<file path="src/rtl/quotient_bcd_converter_pkg.sv">
// Shared constants for the quotient-to-BCD converter: FSM encodings,
// the error digit and default sizing matching the divider's quotient.
package quotient_bcd_converter_pkg;

    localparam int DEFAULT_SIZE   = 32;
    localparam int DEFAULT_DIGITS = 10;

    typedef logic [1:0] state_t;

    localparam state_t ST_IDLE    = 2'd0;
    localparam state_t ST_CONVERT = 2'd1;
    localparam state_t ST_FINISH  = 2'd2;

    localparam logic [3:0] ERR_DIGIT = 4'hF;

    // A digit of 5 or more would overflow past 9 after doubling, so it gets +3 first.
    function automatic logic needs_adjust(input logic [3:0] digit);
        return digit >= 4'd5;
    endfunction

endpackage

</file>
<file path="src/rtl/quotient_bcd_converter_bcd_digit_adjust.sv">
// Combinational add-3 correction for one BCD digit ahead of a
// double-dabble shift.
module bcd_digit_adjust
    import quotient_bcd_converter_pkg::*;
(
    input  logic [3:0] digit_in,
    output logic [3:0] digit_out
);

    always_comb begin
        digit_out = digit_in;
        if (needs_adjust(digit_in)) begin
            digit_out = digit_in + 4'd3;
        end
    end

endmodule

</file>
<file path="src/rtl/quotient_bcd_converter.sv">
// Captures the divider quotient on start and converts it to packed BCD one
// bit per clock; a divider error skips conversion and yields an all-F result.
module quotient_bcd_converter
    import quotient_bcd_converter_pkg::*;
#(
    parameter int SIZE   = DEFAULT_SIZE,
    parameter int DIGITS = DEFAULT_DIGITS
)
(
    input  logic                  clk,
    input  logic                  reset,
    input  logic                  start,
    input  logic [SIZE-1:0]       bin_in,
    input  logic                  error_in,
    output logic                  busy,
    output logic                  done,
    output logic [4*DIGITS-1:0]   bcd_out,
    output logic                  err_out
);

    localparam int BCD_W = 4 * DIGITS;
    localparam int SR_W  = BCD_W + SIZE;
    localparam int CNT_W = $clog2(SIZE + 1);

    state_t            state_q, state_d;
    logic [SR_W-1:0]   shift_q, shift_d;
    logic [CNT_W-1:0]  count_q, count_d;
    logic [BCD_W-1:0]  bcd_q, bcd_d;
    logic              err_q, err_d;
    logic              err_pending_q, err_pending_d;
    logic              done_q, done_d;

    logic [BCD_W-1:0]  bcd_adj;
    logic [SR_W-1:0]   shift_adj;

    genvar gi;
    generate
        for (gi = 0; gi < DIGITS; gi++) begin : g_adjust
            bcd_digit_adjust u_adjust (
                .digit_in  (shift_q[SIZE + 4*gi +: 4]),
                .digit_out (bcd_adj[4*gi +: 4])
            );
        end
    endgenerate

    assign shift_adj = {bcd_adj, shift_q[SIZE-1:0]};

    // Output registers only change in FINISH, so results hold through later conversions.
    always_comb begin
        state_d       = state_q;
        shift_d       = shift_q;
        count_d       = count_q;
        bcd_d         = bcd_q;
        err_d         = err_q;
        err_pending_d = err_pending_q;
        done_d        = 1'b0;

        case (state_q)
            ST_IDLE: begin
                if (start) begin
                    if (error_in) begin
                        err_pending_d = 1'b1;
                        state_d       = ST_FINISH;
                    end else begin
                        err_pending_d = 1'b0;
                        shift_d       = {{BCD_W{1'b0}}, bin_in};
                        count_d       = CNT_W'(SIZE);
                        state_d       = ST_CONVERT;
                    end
                end
            end
            ST_CONVERT: begin
                shift_d = shift_adj << 1;
                count_d = count_q - 1'b1;
                if (count_q == CNT_W'(1)) begin
                    state_d = ST_FINISH;
                end
            end
            ST_FINISH: begin
                done_d = 1'b1;
                if (err_pending_q) begin
                    bcd_d = {DIGITS{ERR_DIGIT}};
                    err_d = 1'b1;
                end else begin
                    bcd_d = shift_q[SR_W-1:SIZE];
                    err_d = 1'b0;
                end
                err_pending_d = 1'b0;
                state_d       = ST_IDLE;
            end
            default: begin
                state_d = ST_IDLE;
            end
        endcase
    end

    always_ff @(posedge clk) begin
        if (reset) begin
            state_q       <= ST_IDLE;
            shift_q       <= '0;
            count_q       <= '0;
            bcd_q         <= '0;
            err_q         <= 1'b0;
            err_pending_q <= 1'b0;
            done_q        <= 1'b0;
        end else begin
            state_q       <= state_d;
            shift_q       <= shift_d;
            count_q       <= count_d;
            bcd_q         <= bcd_d;
            err_q         <= err_d;
            err_pending_q <= err_pending_d;
            done_q        <= done_d;
        end
    end

    assign busy    = (state_q != ST_IDLE);
    assign done    = done_q;
    assign bcd_out = bcd_q;
    assign err_out = err_q;

endmodule
</file>
<file path="config.mk">
export PLATFORM = ihp-sg13g2
export DESIGN_NAME = quotient_bcd_converter
export DESIGN_NICKNAME = d
export VERILOG_FILES = /design/src/rtl/quotient_bcd_converter_pkg.sv /design/src/rtl/quotient_bcd_converter_bcd_digit_adjust.sv /design/src/rtl/quotient_bcd_converter.sv
export SDC_FILE = /design/constraint.sdc
export NUM_CORES = 1
export LEC_CHECK = 0
export BUFFER_PORTS_ARGS = -buffer_cell sg13g2_buf_2
export CORE_ASPECT_RATIO = 0.5
export CORE_UTILIZATION = 40
export DETAILED_ROUTE_END_ITERATION = 12
export PLACE_DENSITY_LB_ADDON = 0.05
export SLEW_MARGIN = 20
export SYNTH_ARGS = -nofsm -noshare
export SYNTH_HDL_FRONTEND = slang
export SYNTH_HIERARCHICAL = 1
export SYNTH_SLANG_ARGS = --single-unit
</file>
<file path="constraint.sdc">
create_clock -name clk -period 0.9 [get_ports clk]
set_input_delay 0 -clock clk [delete_from_list [all_inputs] [get_ports clk]]
set_output_delay 0 -clock clk [all_outputs]
set_load 0.01 [all_outputs]
</file>
<file path="ihp-sg13g2_excerpts/config.mk">
# Excerpt of ihp-sg13g2/config.mk
# The design's config.mk overrides what is set with ?=.
export DONT_USE_CELLS += \
sg13g2_lgcp_1 \
sg13g2_sighold \
sg13g2_slgcp_1 \
sg13g2_dfrbp_2
export MIN_ROUTING_LAYER    ?= Metal2
export MAX_ROUTING_LAYER    ?= Metal5
</file>
<file path="ihp-sg13g2_excerpts/tech.lef">
# Excerpt of ihp-sg13g2/lef/sg13g2_tech.lef
LAYER Metal1
  TYPE ROUTING ;
  DIRECTION HORIZONTAL ;
  PITCH 0.42 ;
  WIDTH 0.16 ;
END Metal1
LAYER Metal2
  TYPE ROUTING ;
  DIRECTION VERTICAL ;
  PITCH 0.48 ;
  WIDTH 0.20 ;
END Metal2
LAYER Metal3
  TYPE ROUTING ;
  DIRECTION HORIZONTAL ;
  PITCH 0.42 ;
  WIDTH 0.20 ;
END Metal3
LAYER Metal4
  TYPE ROUTING ;
  DIRECTION VERTICAL ;
  PITCH 0.48 ;
  WIDTH 0.20 ;
END Metal4
LAYER Metal5
  TYPE ROUTING ;
  DIRECTION HORIZONTAL ;
  PITCH 0.42 ;
  WIDTH 0.20 ;
END Metal5
# Excerpt of ihp-sg13g2/lef/sg13g2_stdcell.lef
SITE CoreSite
  CLASS CORE ;
  SIZE 0.48 BY 3.78 ;
END CoreSite
</file>
<file path="ihp-sg13g2_excerpts/setRC.tcl">
# Excerpt of ihp-sg13g2/setRC.tcl
# Resistance in kohm and capacitance in pF, per um of wire. Final timing uses extracted values instead.
set_layer_rc -layer Metal2 -resistance 2.53519E-03 -capacitance 1.69121E-04
set_layer_rc -layer Metal3 -resistance 1.54329E-03 -capacitance 1.82832E-04
set_layer_rc -layer Metal4 -resistance 6.31424E-04 -capacitance 1.66454E-04
set_layer_rc -layer Metal5 -resistance 6.84051E-04 -capacitance 8.57431E-05
set_wire_rc -signal -resistance 2.07259E-03 -capacitance 1.73072E-04
set_wire_rc -clock -resistance 2.48603E-03 -capacitance 1.44812E-04
</file>
<file path="ihp-sg13g2_excerpts/cells.lib">
/* Parts of the Liberty data used for synthesis and timing (excerpt, values as in the source). It
   holds, for a selection of cell families, the type with the most instances after synthesis of run
   1. Some cells of the worst setup path after synthesis of run 1 are included. Some of that path's
   arcs have their delay table, with only the index points near the path's slews and loads. Where
   several tables fit an arc's edges, the slowest sets its delay; tables that set no delay on this
   path are left out. Everything else is left out. */
/* ihp-sg13g2/lib/sg13g2_stdcell_typ_1p20V_25C.lib */
library (sg13g2_stdcell_typ_1p20V_25C) {
  delay_model : table_lookup;
  capacitive_load_unit (1,pf);
  leakage_power_unit : "1pW";
  time_unit : "1ns";
  voltage_unit : "1V";
  nom_temperature : 25;
  nom_voltage : 1.2;
  operating_conditions (sg13g2_stdcell_typ_1p20V_25C) {
    process : 1;
    temperature : 25;
    voltage : 1.2;
  }
  lu_table_template (TIMING_DELAY_7x7ds1) {
    variable_1 : input_net_transition;
    variable_2 : total_output_net_capacitance;
  }
  cell (sg13g2_a221oi_1) {
    area : 14.5152;
    pin (Y) {
      direction : "output";
      function : "!((A1*A2)+(B1*B2)+C1)";
      timing () {
        related_pin : "B1";
        timing_sense : negative_unate;
        timing_type : combinational;
        when : "(A1 * !A2 * B2 * !C1)";
        cell_rise (TIMING_DELAY_7x7ds1) {
          index_1 ("0.0186, 0.0966, 0.174");
          index_2 ("0.001, 0.0234");
          values ( \
            "0.0954356, 0.296232", \
            "0.122105, 0.32595", \
            "0.141586, 0.351917" \
          );
        }
      }
    }
    pin (A1) {
      direction : "input";
      capacitance : 0.00296655;
    }
    pin (A2) {
      direction : "input";
      capacitance : 0.00300247;
    }
    pin (B1) {
      direction : "input";
      capacitance : 0.00292453;
    }
    pin (B2) {
      direction : "input";
      capacitance : 0.00302059;
    }
    pin (C1) {
      direction : "input";
      capacitance : 0.0028559;
    }
  }
  cell (sg13g2_a22oi_1) {
    area : 10.8486;
    cell_leakage_power : 138.865;
    pin (Y) {
      direction : "output";
      function : "!((A1*A2)+(B1*B2))";
    }
    pin (A1) {
      direction : "input";
      capacitance : 0.00310361;
    }
    pin (A2) {
      direction : "input";
      capacitance : 0.00309569;
    }
    pin (B1) {
      direction : "input";
      capacitance : 0.00303787;
    }
    pin (B2) {
      direction : "input";
      capacitance : 0.00301539;
    }
  }
  cell (sg13g2_buf_16) {
    area : 45.36;
    pin (X) {
      direction : "output";
      function : "A";
      timing () {
        related_pin : "A";
        timing_sense : positive_unate;
        timing_type : combinational;
        cell_rise (TIMING_DELAY_7x7ds1) {
          index_1 ("0.0186, 0.0966");
          index_2 ("0.001, 0.3744");
          values ( \
            "0.0559696, 0.129942", \
            "0.09361, 0.168776" \
          );
        }
      }
    }
    pin (A) {
      direction : "input";
      capacitance : 0.0170499;
    }
  }
  cell (sg13g2_buf_8) {
    area : 23.5872;
    pin (X) {
      direction : "output";
      function : "A";
      timing () {
        related_pin : "A";
        timing_sense : positive_unate;
        timing_type : combinational;
        cell_rise (TIMING_DELAY_7x7ds1) {
          index_1 ("0.0966, 0.174");
          index_2 ("0.001, 0.1872, 0.312");
          values ( \
            "0.0936785, 0.167695, 0.211413", \
            "0.118276, 0.194256, 0.23788" \
          );
        }
        cell_fall (TIMING_DELAY_7x7ds1) {
          index_1 ("0.0186, 0.0966");
          index_2 ("0.001, 0.1872");
          values ( \
            "0.0630408, 0.128584", \
            "0.100198, 0.166951" \
          );
        }
      }
    }
    pin (A) {
      direction : "input";
      capacitance : 0.00856578;
    }
  }
  cell (sg13g2_dfrbpq_1) {
    area : 48.9888;
    cell_leakage_power : 510.516;
    pin (Q) {
      direction : "output";
      function : "IQ";
      timing () {
        related_pin : "CLK";
        timing_sense : non_unate;
        timing_type : rising_edge;
        cell_fall (TIMING_DELAY_7x7ds1) {
          index_1 ("0.0186, 0.0966, 0.174");
          index_2 ("0.001, 0.0234");
          values ( \
            "0.154285, 0.209118", \
            "0.191894, 0.246853", \
            "0.217177, 0.272107" \
          );
        }
      }
    }
    pin (CLK) {
      direction : "input";
      capacitance : 0.00276968;
    }
    pin (D) {
      direction : "input";
      capacitance : 0.00141962;
    }
    pin (RESET_B) {
      direction : "input";
      capacitance : 0.00508666;
    }
    ff (IQ,IQN) {
      clear : "RESET_B'";
      clocked_on : "CLK";
      next_state : "D";
    }
  }
  cell (sg13g2_nand2_1) {
    area : 7.2576;
    cell_leakage_power : 81.2456;
    pin (Y) {
      direction : "output";
      function : "!(A*B)";
    }
    pin (A) {
      direction : "input";
      capacitance : 0.00288593;
    }
    pin (B) {
      direction : "input";
      capacitance : 0.00297812;
    }
  }
  cell (sg13g2_nor2_1) {
    area : 7.2576;
    cell_leakage_power : 82.9235;
    pin (Y) {
      direction : "output";
      function : "!(A+B)";
    }
    pin (A) {
      direction : "input";
      capacitance : 0.00304068;
    }
    pin (B) {
      direction : "input";
      capacitance : 0.00291906;
    }
  }
  cell (sg13g2_o21ai_1) {
    area : 9.072;
    cell_leakage_power : 126.64;
    pin (Y) {
      direction : "output";
      function : "!((A1+A2)*B1)";
      timing () {
        related_pin : "A1";
        timing_sense : negative_unate;
        timing_type : combinational;
        cell_rise (TIMING_DELAY_7x7ds1) {
          index_1 ("0.0186, 0.0966");
          index_2 ("0.001, 0.0234, 0.039");
          values ( \
            "0.0668415, 0.223627, 0.330984", \
            "0.0953483, 0.256032, 0.363672" \
          );
        }
        cell_fall (TIMING_DELAY_7x7ds1) {
          index_1 ("0.0186, 0.0966");
          index_2 ("0.001, 0.0234");
          values ( \
            "0.0463427, 0.141384", \
            "0.0732122, 0.176555" \
          );
        }
      }
    }
    pin (A1) {
      direction : "input";
      capacitance : 0.00337155;
    }
    pin (A2) {
      direction : "input";
      capacitance : 0.0033406;
    }
    pin (B1) {
      direction : "input";
      capacitance : 0.00320963;
    }
  }
}
</file>
Cells and area after synthesis of run 1, for the excerpt's cell types
{"cell": "dfrbpq_1", "count": 123, "area_um2": 6025.6}
{"cell": "nor2_1", "count": 110, "area_um2": 798.3}
{"cell": "a22oi_1", "count": 83, "area_um2": 900.4}
{"cell": "nand2_1", "count": 75, "area_um2": 544.3}
{"cell": "o21ai_1", "count": 54, "area_um2": 489.9}
{"cell": "buf_8", "count": 10, "area_um2": 235.9}
{"cell": "a221oi_1", "count": 3, "area_um2": 43.5}
{"cell": "buf_16", "count": 1, "area_um2": 45.4}
{"cell": "other types (22)", "count": 262, "area_um2": 2610.9}
{"cell": "total", "count": 721, "area_um2": 11694.3}

Worst setup path after synthesis of run 1, arc by arc
Ideal clock, no wire load.
{"block": "synth_path_start", "path_kind": "reg-to-reg", "launch_clock_arrival_ns": 0.0000}
{"cell": "dfrbpq_1", "pins": "CLK to Q", "edge_in_out": "rise to fall", "in_slew_ns": 0.0000, "fanout": 1, "output_load_pF": 0.0084, "arc_delay_ns": 0.1635, "t_out_ns": 0.1635}
{"cell": "buf_8", "pins": "A to X", "edge_in_out": "fall to fall", "in_slew_ns": 0.0358, "fanout": 8, "output_load_pF": 0.0241, "arc_delay_ns": 0.0794, "t_out_ns": 0.2429}
{"cell": "o21ai_1", "pins": "A1 to Y", "edge_in_out": "fall to rise", "in_slew_ns": 0.0252, "fanout": 1, "output_load_pF": 0.0087, "arc_delay_ns": 0.1233, "t_out_ns": 0.3662}
{"cell": "buf_8", "pins": "A to X", "edge_in_out": "rise to rise", "in_slew_ns": 0.1216, "fanout": 4, "output_load_pF": 0.0435, "arc_delay_ns": 0.1186, "t_out_ns": 0.4848}
{"cell": "buf_16", "pins": "A to X", "edge_in_out": "rise to rise", "in_slew_ns": 0.0392, "fanout": 10, "output_load_pF": 0.0546, "arc_delay_ns": 0.0766, "t_out_ns": 0.5614}
{"cell": "o21ai_1", "pins": "A1 to Y", "edge_in_out": "rise to fall", "in_slew_ns": 0.0283, "fanout": 1, "output_load_pF": 0.0029, "arc_delay_ns": 0.0580, "t_out_ns": 0.6194}
{"cell": "a221oi_1", "pins": "B1 to Y", "edge_in_out": "fall to rise", "in_slew_ns": 0.0386, "fanout": 1, "output_load_pF": 0.0014, "arc_delay_ns": 0.1060, "t_out_ns": 0.7254}
{"block": "synth_path_end", "t_arrival_ns": 0.7254, "required_ns": 0.7618, "slack_ns": 0.0365}

==> impl_metrics.env, run 1 <==
export IMPL_routed_wl_um=21790
export IMPL_drt_iter0_drc=285
export IMPL_grt_pass1_vias=5924
export IMPL_drt_metal2_wl_um=12540
export IMPL_final_antenna_net_count=0
export IMPL_outcome="finished with violations"
export IMPL_design_die_area_um2=43090
export IMPL_drc=0
export IMPL_metal2_usage_pct=17.29
export IMPL_slew_headroom_pct=90.15
export IMPL_syn_area_um2=11670
export IMPL_grt_max_degree=17
export IMPL_layout_common_cells="tiehi (123), dfrbpq_1 (121), nor2_1 (108), buf_2 (98), a22oi_1 (83)"
export IMPL_firstDrtPassIters=4
export IMPL_initial_core_util_pct=41.34
export IMPL_worst_pin_slew_ns=0.2469
export IMPL_avgSynthCellArea_um2=16.24
export IMPL_area_growth_pct=45.28
export IMPL_gr_max_usage_layer="Metal2"
export IMPL_dpl_instance_area_um2=14060
export IMPL_critical_path_required_ns=0.90
export IMPL_final_layout_size_suffix_gt1_share_pct=25.83
export IMPL_whs_ns=0.1784
export IMPL_grt_usage_pct=6.786
export IMPL_clkSlewWorstSetupHoldPaths_ns=0.02
export IMPL_yosysWarnings=13
export IMPL_nets=1113
export IMPL_rows=31
export IMPL_use_metal4_pct=0
export IMPL_combPwrFrac_pct=8.3
export IMPL_wl_metal3_um=9085
export IMPL_skew_ns=0.006880
export IMPL_placed_cells=984
export IMPL_metal3_usage_pct=10.63
export IMPL_clock_latency_ns=0.37
export IMPL_avgRoutedWirePerCell_um=20.18
export IMPL_worst_setup_path_end_kind="output port"
export IMPL_switching_power_w=0.002776
export IMPL_h_tree_depth=5
export IMPL_final_common_cell="tiehi"
export IMPL_cp_arrival_ns=0.96
export IMPL_fmax_ghz=1.038
export IMPL_stdcell_count=1080
export IMPL_syn_inst=719
export IMPL_fin_ws_ns=-0.06322
export IMPL_gp_congestion=0.4889
export IMPL_cts_tree="done"
export IMPL_dr_wl_metal4_um=166
export IMPL_post_route_min_period_ns=0.9632
export IMPL_antenna_cells=0
export IMPL_design_area_um2=16960
export IMPL_drv_fanout=1
export IMPL_p_clk_share_pct=45.1
export IMPL_finalCritPeriodShare_pct=107.0
export IMPL_worst_setup_path_start_kind="flop"
export IMPL_die_h_um=155.8
export IMPL_violations="fanout limit, setup timing"
export IMPL_core_region_area_um2=28240
export IMPL_intPower_w=0.01362
export IMPL_holdCritPathClass="in2reg"
export IMPL_worstSetupPathType="reg2out"
export IMPL_clock_sinks=123
export IMPL_ios=79
export IMPL_tapCellCount=0
export IMPL_antenna_found_initial=0
export IMPL_cts_inserted_buffers=49
export IMPL_cts_path_max_buffers=3
export IMPL_drv_cap=0
export IMPL_rsz0062_at_grt="true"
export IMPL_p_seq_share_pct=46.6
export IMPL_irDropWorstVdd_mv=14.28
export IMPL_p_leak_nw=838.9
export IMPL_setup_viol=63
export IMPL_place_ws_ns=-0.07105
export IMPL_io_buffers=78
export IMPL_vias=5589
export IMPL_netSwitchingFraction_pct=16.93
export IMPL_viasPerCell=5.175
export IMPL_timing_critical_path_fanout_max=7
export IMPL_grt_overflow_total=0
export IMPL_hold_viol=0
export IMPL_power_density_nw_per_um2=966.7
export IMPL_die_w_um=276.6
export IMPL_grt_first_pass_wirelength_um=35710
export IMPL_slew_viol_final=0
export IMPL_place_hpwl_um=15240
export IMPL_root_buffer="buf_8"
metal layers:
layer   part of all wire [%]  vias to the layer above
Metal1                     -                     3148
Metal5                     0                        -
Metal3                    42                       45
Metal2                    58                     2396
Metal4                  0.76                        0
flip-flops by register name, summed over array words and instances (netlist names):
register,count
shift_q,72
bcd_out,40
count_q,6
state_q,2
done,1
err_out,1
err_pending_q,1
area by class of cell:
type	instances	area [um2]
Clock buffer	49	1504
Clock inverter	5	27.22
Fill cell	1487	11280
Inverter	17	94.35
Multi-Input combinational cell	524	5169
Sequential cell	123	6029
Tie cell	123	892.7
Timing Repair Buffer	239	3242
power groups by stage:
stage / logic [W] / clock network, W / registers, W
after floorplan: 0.000601 / 0 / 0.00768
after global placement: 0.000990 / 0 / 0.00769
after detailed placement: 0.000994 / 0 / 0.00769
after CTS: 0.00121 / 0.00752 / 0.00764
after global routing: 0.00147 / 0.00784 / 0.00765
final: 0.00135 / 0.00740 / 0.00764
through the flow:
step	util, %	TNS (ns)	power [W]
2_1_floorplan	-	0	0.008279
3_3_place_gp	49.79	-0.4827	0.008678
3_5_place_dp	49.79	-2.907	0.008684
4_1_cts	58.44	-2.182	0.01637
5_1_grt	60.06	-8.888	0.01696
6_report	60.06	-0.9329	0.01639
timing repair:
action                                 in CTS  in global routing
endpoints found under the hold margin      44                  0
gates resized for setup                    42                 75
hold buffers                               35                  0
setup endpoints to repair                 109                120
setup buffers                               2                  8
pin swaps                                  16                 24
worst max-delay path, cell delays in order (launching register included):
cell	delay, ns
dfrbpq_2	0.20
buf_1	0.10
buf_8	0.09
nor2_2	0.06
inv_2	0.06
buf_8	0.08
path summary, 6_finish.rpt:
check                           slack (ns)                  endpoint                     start  depth (start not counted)
worst max-delay path                 -0.06                      busy   state_q[0]$_SDFFE_PP0P_                          5
worst min-delay path                  0.18   count_q[4]$_SDFFE_PP0P_                     start                          5
worst max register to register       -0.05  shift_q[26]$_SDFFE_PP0P_   state_q[0]$_SDFFE_PP0P_                          8
worst min register to register        0.28  bcd_out[21]$_SDFFE_PP0P_  bcd_out[21]$_SDFFE_PP0P_                          2
No activity file was read; power rests on OpenSTA's default activity.
==> run 2: changes to the inputs <==
--- a/config.mk
+++ b/config.mk
@@ -7,7 +7,9 @@
 export LEC_CHECK = 0
 export BUFFER_PORTS_ARGS = -buffer_cell sg13g2_buf_2
+export CAP_MARGIN = 20
 export CORE_ASPECT_RATIO = 0.5
 export CORE_UTILIZATION = 40
 export DETAILED_ROUTE_END_ITERATION = 12
+export GPL_ROUTABILITY_DRIVEN = 0
 export PLACE_DENSITY_LB_ADDON = 0.05
 export SLEW_MARGIN = 20
==> constraint.sdc (replaced) <==
create_clock -name clk -period 0.9 [get_ports clk]
set_input_delay 0.09 -clock clk [delete_from_list [all_inputs] [get_ports clk]]
set_output_delay 0.09 -clock clk [all_outputs]
set_load 0.01 [all_outputs]
==> run 2 against run 1 <==
The run still ends with fanout limit, setup timing unresolved. Global-route usage about the same. Combinational power about the same. Clock-buffer cell count unchanged. First-iteration DRC count decreased by 13%. Setup slack got worse by 0.044 ns. Highest routed layer unchanged. Power about the same. Critical endpoint unchanged.
==> impl_metrics.env, run 2 (synthesis gave the netlist of run 1 again) <==
export IMPL_tapCellCount=0
export IMPL_root_buffer="buf_8"
export IMPL_nets=1087
export IMPL_viasPerCell=5.219
export IMPL_clock_sinks=123
export IMPL_slew_viol_final=0
export IMPL_cts_path_max_buffers=3
export IMPL_h_tree_depth=5
export IMPL_final_antenna_net_count=0
export IMPL_rows=31
export IMPL_largest_reg_flops=72
export IMPL_clock_latency_ns=0.37
export IMPL_design_area_um2=16880
export IMPL_worst_pin_slew_ns=0.1741
export IMPL_antenna_found_initial=0
export IMPL_irDropWorstVdd_mv=12.34
export IMPL_finalCritPeriodShare_pct=111.9
export IMPL_die_w_um=276.6
export IMPL_firstDrtPassIters=4
export IMPL_critPathSlowestCell="dfrbpq_2"
export IMPL_hold_viol=0
export IMPL_timing_critical_path_fanout_max=3
export IMPL_worst_setup_path_start_kind="flop"
export IMPL_final_common_cell="tiehi"
export IMPL_cts_inserted_buffers=49
export IMPL_drv_cap=0
export IMPL_vias=5501
export IMPL_placed_cells=977
export IMPL_drt_iter0_drc=249
export IMPL_cp_arrival_ns=0.92
export IMPL_drc=0
export IMPL_dpl_instance_area_um2=14000
export IMPL_worstSetupPathType="reg2out"
export IMPL_die_h_um=155.8
export IMPL_skew_ns=0.006141
export IMPL_design_die_area_um2=43090
export IMPL_final_layout_size_suffix_gt1_share_pct=31.97
export IMPL_rr_worst_depth=7
export IMPL_grt_max_degree=17
export IMPL_avgRoutedWirePerCell_um=20.78
export IMPL_drv_fanout=1
export IMPL_stdcell_count=1054
export IMPL_layout_common_cells="tiehi (123), dfrbpq_1 (119), nor2_1 (106), buf_2 (94), a22oi_1 (83)"
export IMPL_wl_metal3_um=9047
export IMPL_cts_tree="done"
export IMPL_grt_overflow_total=0
export IMPL_fin_ws_ns=-0.1071
export IMPL_outcome="finished with violations"
export IMPL_dr_wl_metal4_um=157
export IMPL_ios=79
export IMPL_clkSlewWorstSetupHoldPaths_ns=0.02
export IMPL_fmax_ghz=0.9929
export IMPL_initial_core_util_pct=41.34
export IMPL_area_growth_pct=44.56
export IMPL_final_util_pct=59.77
export IMPL_power_density_nw_per_um2=971.7
export IMPL_io_buffers=78
export IMPL_holdCritPathClass="in2reg"
export IMPL_grt_usage_pct=6.836
export IMPL_violations="fanout limit, setup timing"
export IMPL_grt_pass1_vias=5786
export IMPL_setup_viol=112
export IMPL_p_total_w=0.01640
export IMPL_cp_cell_sequence="buf_1, buf_8, nor2_2, inv_2, buf_2"
export IMPL_holdPathStages=4
export IMPL_routed_wl_um=21900
export IMPL_antenna_cells=0
export IMPL_rsz0062_at_grt="true"
export IMPL_whs_ns=0.03724
export IMPL_p_leak_nw=837.3
export IMPL_slew_headroom_pct=93.06
export IMPL_critical_path_required_ns=0.81
export IMPL_drt_metal2_wl_um=12700
export IMPL_worst_setup_path_end_kind="output port"
export IMPL_critical_path_max_stage_delay_ns=0.19
export IMPL_regMostFlops="shift_q"
export IMPL_grt_first_pass_wirelength_um=35410
export IMPL_core_region_area_um2=28240
export IMPL_post_route_min_period_ns=1.007
export IMPL_place_hpwl_um=15320
[run 2: layout make-up]
| class | count | area, um2 |
|---|---|---|
| clock inverter | 5 | 27.22 |
| inverter | 17 | 94.35 |
| multi-input combinational | 524 | 5371 |
| clock buffer | 49 | 1504 |
| fill | 1509 | 11360 |
| tie | 123 | 892.7 |
| timing repair buffer | 213 | 2954 |
| sequential | 123 | 6033 |
[run 2: critical path: cells and delay by family, from the launching register on]
family / cells / cell delay, ns
AND/OR/NAND/NOR: 1 / 0.06
flip-flops: 1 / 0.19
buffers and inverters: 4 / 0.31
[run 2: report_power, final]
| part | total [W] | internal, W | switching, W |
|---|---|---|---|
| registers | 0.00765 | 0.00759 | 0.0000619 |
| clock network | 0.00741 | 0.00527 | 0.00213 |
| logic | 0.00134 | 0.000730 | 0.000611 |
| total | 0.0164 | 0.0136 | 0.00281 |
[run 2: metrics by stage]
| stage | setup WS [ns] | TNS (ns) |
|---|---|---|
| final | -0.1071 | -5.498 |
| after CTS | -0.09346 | -4.765 |
| after floorplan | 0.03648 | 0 |
| after global routing | -0.1680 | -12.59 |
| after detailed placement | -0.09045 | -4.499 |
| after global placement | -0.09091 | -2.041 |
[run 2: what timing repair did]
item,4_1_cts,5_1_grt
gates resized for setup,112,69
pin swaps,69,28
hold endpoints to repair,6,0
hold buffers,2,0
setup buffers,18,8
setup endpoints to repair,106,124
[run 2: final timing paths]
| path | endpoint | from | slack, ns |
|---|---|---|---|
| max | busy | state_q[0]$_SDFFE_PP0P_ | -0.11 |
| min | state_q[1]$_SDFFE_PP0P_ | error_in | 0.04 |
| max reg2reg | shift_q[40]$_SDFFE_PP0P_ | state_q[0]$_SDFFE_PP0P_ | -0.11 |
| min reg2reg | bcd_out[20]$_SDFFE_PP0P_ | bcd_out[20]$_SDFFE_PP0P_ | 0.28 |
[run 2: per-layer routing]
layer   up-vias  GRT usage (%)  part of all wire (%)
Metal2     2351          17.45                    58
Metal3       49          10.69                    41
Metal4        0              0                  0.72
Metal5        -              0                     0
Metal1     3101              -                     -
==> run 3: changes to the inputs <==
- clock period: 0.9 -> 1.1 ns (I/O delays scaled with it)
==> run 3 against run 2 <==
The run ends with fanout limit unresolved. First-iteration DRC count is 0.80% higher. Sequential power shrank 18%. Setup slack improved by 0.16 ns. Cell count fell by 4.0%. Hold slack improved by 0.039 ns. Global-route usage decreased by 0.20 points. Clock-buffer cell count unchanged. Non-clock buffer count fell by 42. Register-to-register slack improved by 0.18 ns.
==> impl_metrics.env, run 3 (synthesis gave the netlist of run 1 again) <==
export IMPL_worst_setup_path_end_kind="flop"
export IMPL_reg2reg_slack_ns=0.07
export IMPL_tapCellCount=0
export IMPL_cts_path_max_buffers=3
export IMPL_die_h_um=155.8
export IMPL_initial_core_util_pct=41.34
export IMPL_avgRoutedWirePerCell_um=20.83
export IMPL_root_buffer="buf_8"
export IMPL_design_die_area_um2=43090
export IMPL_vias=5401
export IMPL_outcome="finished with violations"
export IMPL_critical_path_max_stage_delay_ns=0.37
export IMPL_grt_overflow_total=0
export IMPL_r2r_start="state_q[0]$_SDFFE_PP0P_"
export IMPL_skew_ns=0.01070
export IMPL_grt_max_degree=17
export IMPL_h_tree_depth=5
export IMPL_ios=79
export IMPL_design_area_um2=15230
export IMPL_dpl_instance_area_um2=13510
export IMPL_die_w_um=276.6
export IMPL_rows=31
export IMPL_final_layout_size_suffix_gt1_share_pct=19.37
export IMPL_fmax_ghz=0.9530
export IMPL_layout_common_cells="tiehi (123), dfrbpq_1 (121), nor2_1 (109), buf_2 (94), a22oi_1 (83)"
export IMPL_drc=0
export IMPL_core_region_area_um2=28240
export IMPL_routed_wl_um=21080
export IMPL_wl_metal3_um=9148
export IMPL_min_to="state_q[0]$_SDFFE_PP0P_"
export IMPL_grt_usage_pct=6.641
export IMPL_drv_fanout=1
export IMPL_worst_setup_path_start_kind="input pin"
export IMPL_irDropWorstVdd_mv=11.33
export IMPL_highest_signal_layer="Metal4"
export IMPL_rr_worst_depth=4
export IMPL_critical_path_required_ns=1.33
export IMPL_holdCritPathClass="in2reg"
export IMPL_antenna_cells=0
export IMPL_cp_cell_sequence="dlygate4sd3_1, buf_2, nor2b_2, o21ai_1, buf_4, buf_4, o21ai_1, a21oi_1"
export IMPL_grt_pass1_vias=5683
export IMPL_violations="fanout limit"
export IMPL_cts_tree="done"
export IMPL_drt_metal2_wl_um=11740
export IMPL_place_hpwl_um=15100
export IMPL_largest_reg_flops=72
export IMPL_regMostFlops="shift_q"
export IMPL_setup_viol=0
export IMPL_final_common_cell="tiehi"
export IMPL_finalCritPeriodShare_pct=95.39
export IMPL_grt_first_pass_wirelength_um=34620
export IMPL_io_buffers=78
export IMPL_hold_viol=0
export IMPL_antenna_found_initial=0
export IMPL_dr_wl_metal4_um=188
export IMPL_path_buf_inv=4
export IMPL_nets=1045
export IMPL_drt_iter0_drc=251
export IMPL_viasPerCell=5.337
export IMPL_drv_cap=0
export IMPL_clkSlewWorstSetupHoldPaths_ns=0.02
export IMPL_worstSetupPathType="in2reg"
export IMPL_timing_critical_path_fanout_max=8
export IMPL_slew_viol_final=0
export IMPL_rr_endpoint="state_q[1]$_SDFFE_PP0P_"
export IMPL_setup_tns_ns=0
export IMPL_slew_headroom_pct=92.78
export IMPL_holdPathStages=5
export IMPL_clock_sinks=123
export IMPL_cts_inserted_buffers=49
export IMPL_final_antenna_net_count=0
export IMPL_critPathSlowestCell="dlygate4sd3_1"
export IMPL_min_from="error_in"
export IMPL_cp_top_family="buffers and inverters"
export IMPL_post_route_min_period_ns=1.049
export IMPL_area_growth_pct=30.48
export IMPL_p_leak_nw=908.1
export IMPL_cp_arrival_ns=1.28
export IMPL_firstDrtPassIters=4
export IMPL_power_density_nw_per_um2=855.7
export IMPL_clock_latency_ns=0.37
export IMPL_worst_pin_slew_ns=0.1811
export IMPL_rsz0062_at_grt="true"
run 3: worst max-delay path by stage:
stage	startpoint	to	slack, ns	depth (start not counted)
detailed placement	state_q[1]$_SDFFE_PP0P_	shift_q[2]$_SDFFE_PP0P_	0.03	5
global route	start	count_q[4]$_SDFFE_PP0P_	-0.006	8
global placement	state_q[1]$_SDFFE_PP0P_	shift_q[3]$_SDFFE_PP0P_	0.03	5
CTS	start	shift_q[57]$_SDFFE_PP0P_	0.02	8
finish	start	count_q[1]$_SDFFE_PP0P_	0.05	8
floorplan	start	count_q[4]$_SDFFE_PP0P_	0.23	7
run 3: power breakdown:
part	switching [W]	internal, W
logic	0.000405	0.000326
clock network	0.00174	0.00431
registers	0.0000445	0.00620
total	0.00219	0.0108
run 3: final cells by class:
type | instances | area, um2
repair buffers | 171 | 1764
clock buffers | 49 | 1504
multi-input cells | 524 | 4921
clock inverters | 5 | 27.22
inverters | 17 | 94.35
flip-flops and latches | 123 | 6029
fillers | 1600 | 13000
tie cells | 123 | 892.7
run 3: layer usage:
layer,global-route usage (%),up-vias
Metal1,-,3014
Metal2,16.60,2336
Metal3,10.65,51
Metal4,0,0
Metal5,0,-
run 3: worst reg2reg max path, stage delays in order, from the launching register on:
cell and delay, ns:
dfrbpq_2 0.21, buf_2 0.10, nand3b_1 0.12, dlygate4sd3_1 0.41, a21oi_1 0.07
run 3: what timing repair did:
action | in CTS | in global routing
endpoints found under the hold margin | 5 | 0
endpoints found under the setup margin | 1 | 50
setup buffers | 0 | 3
hold buffers | 4 | 0
resized for setup | 8 | 15
run 3: stage by stage:
| step | hold slack [ns] | util (%) | setup slack, ns | power (W) | std cells |
|---|---|---|---|---|---|
| floorplan | 0.2243 | - | 0.2318 | 0.006774 | 841 |
| CTS | 0.05249 | 53.64 | 0.02068 | 0.01309 | 1009 |
| detailed placement | 0.2750 | 47.84 | 0.02562 | 0.006979 | 951 |
| global route | 0.07332 | 53.95 | -0.006334 | 0.01346 | 1012 |
| finish | 0.07612 | 53.95 | 0.05069 | 0.01303 | 1012 |
| global placement | 0.2724 | 47.84 | 0.02738 | 0.006978 | 951 |
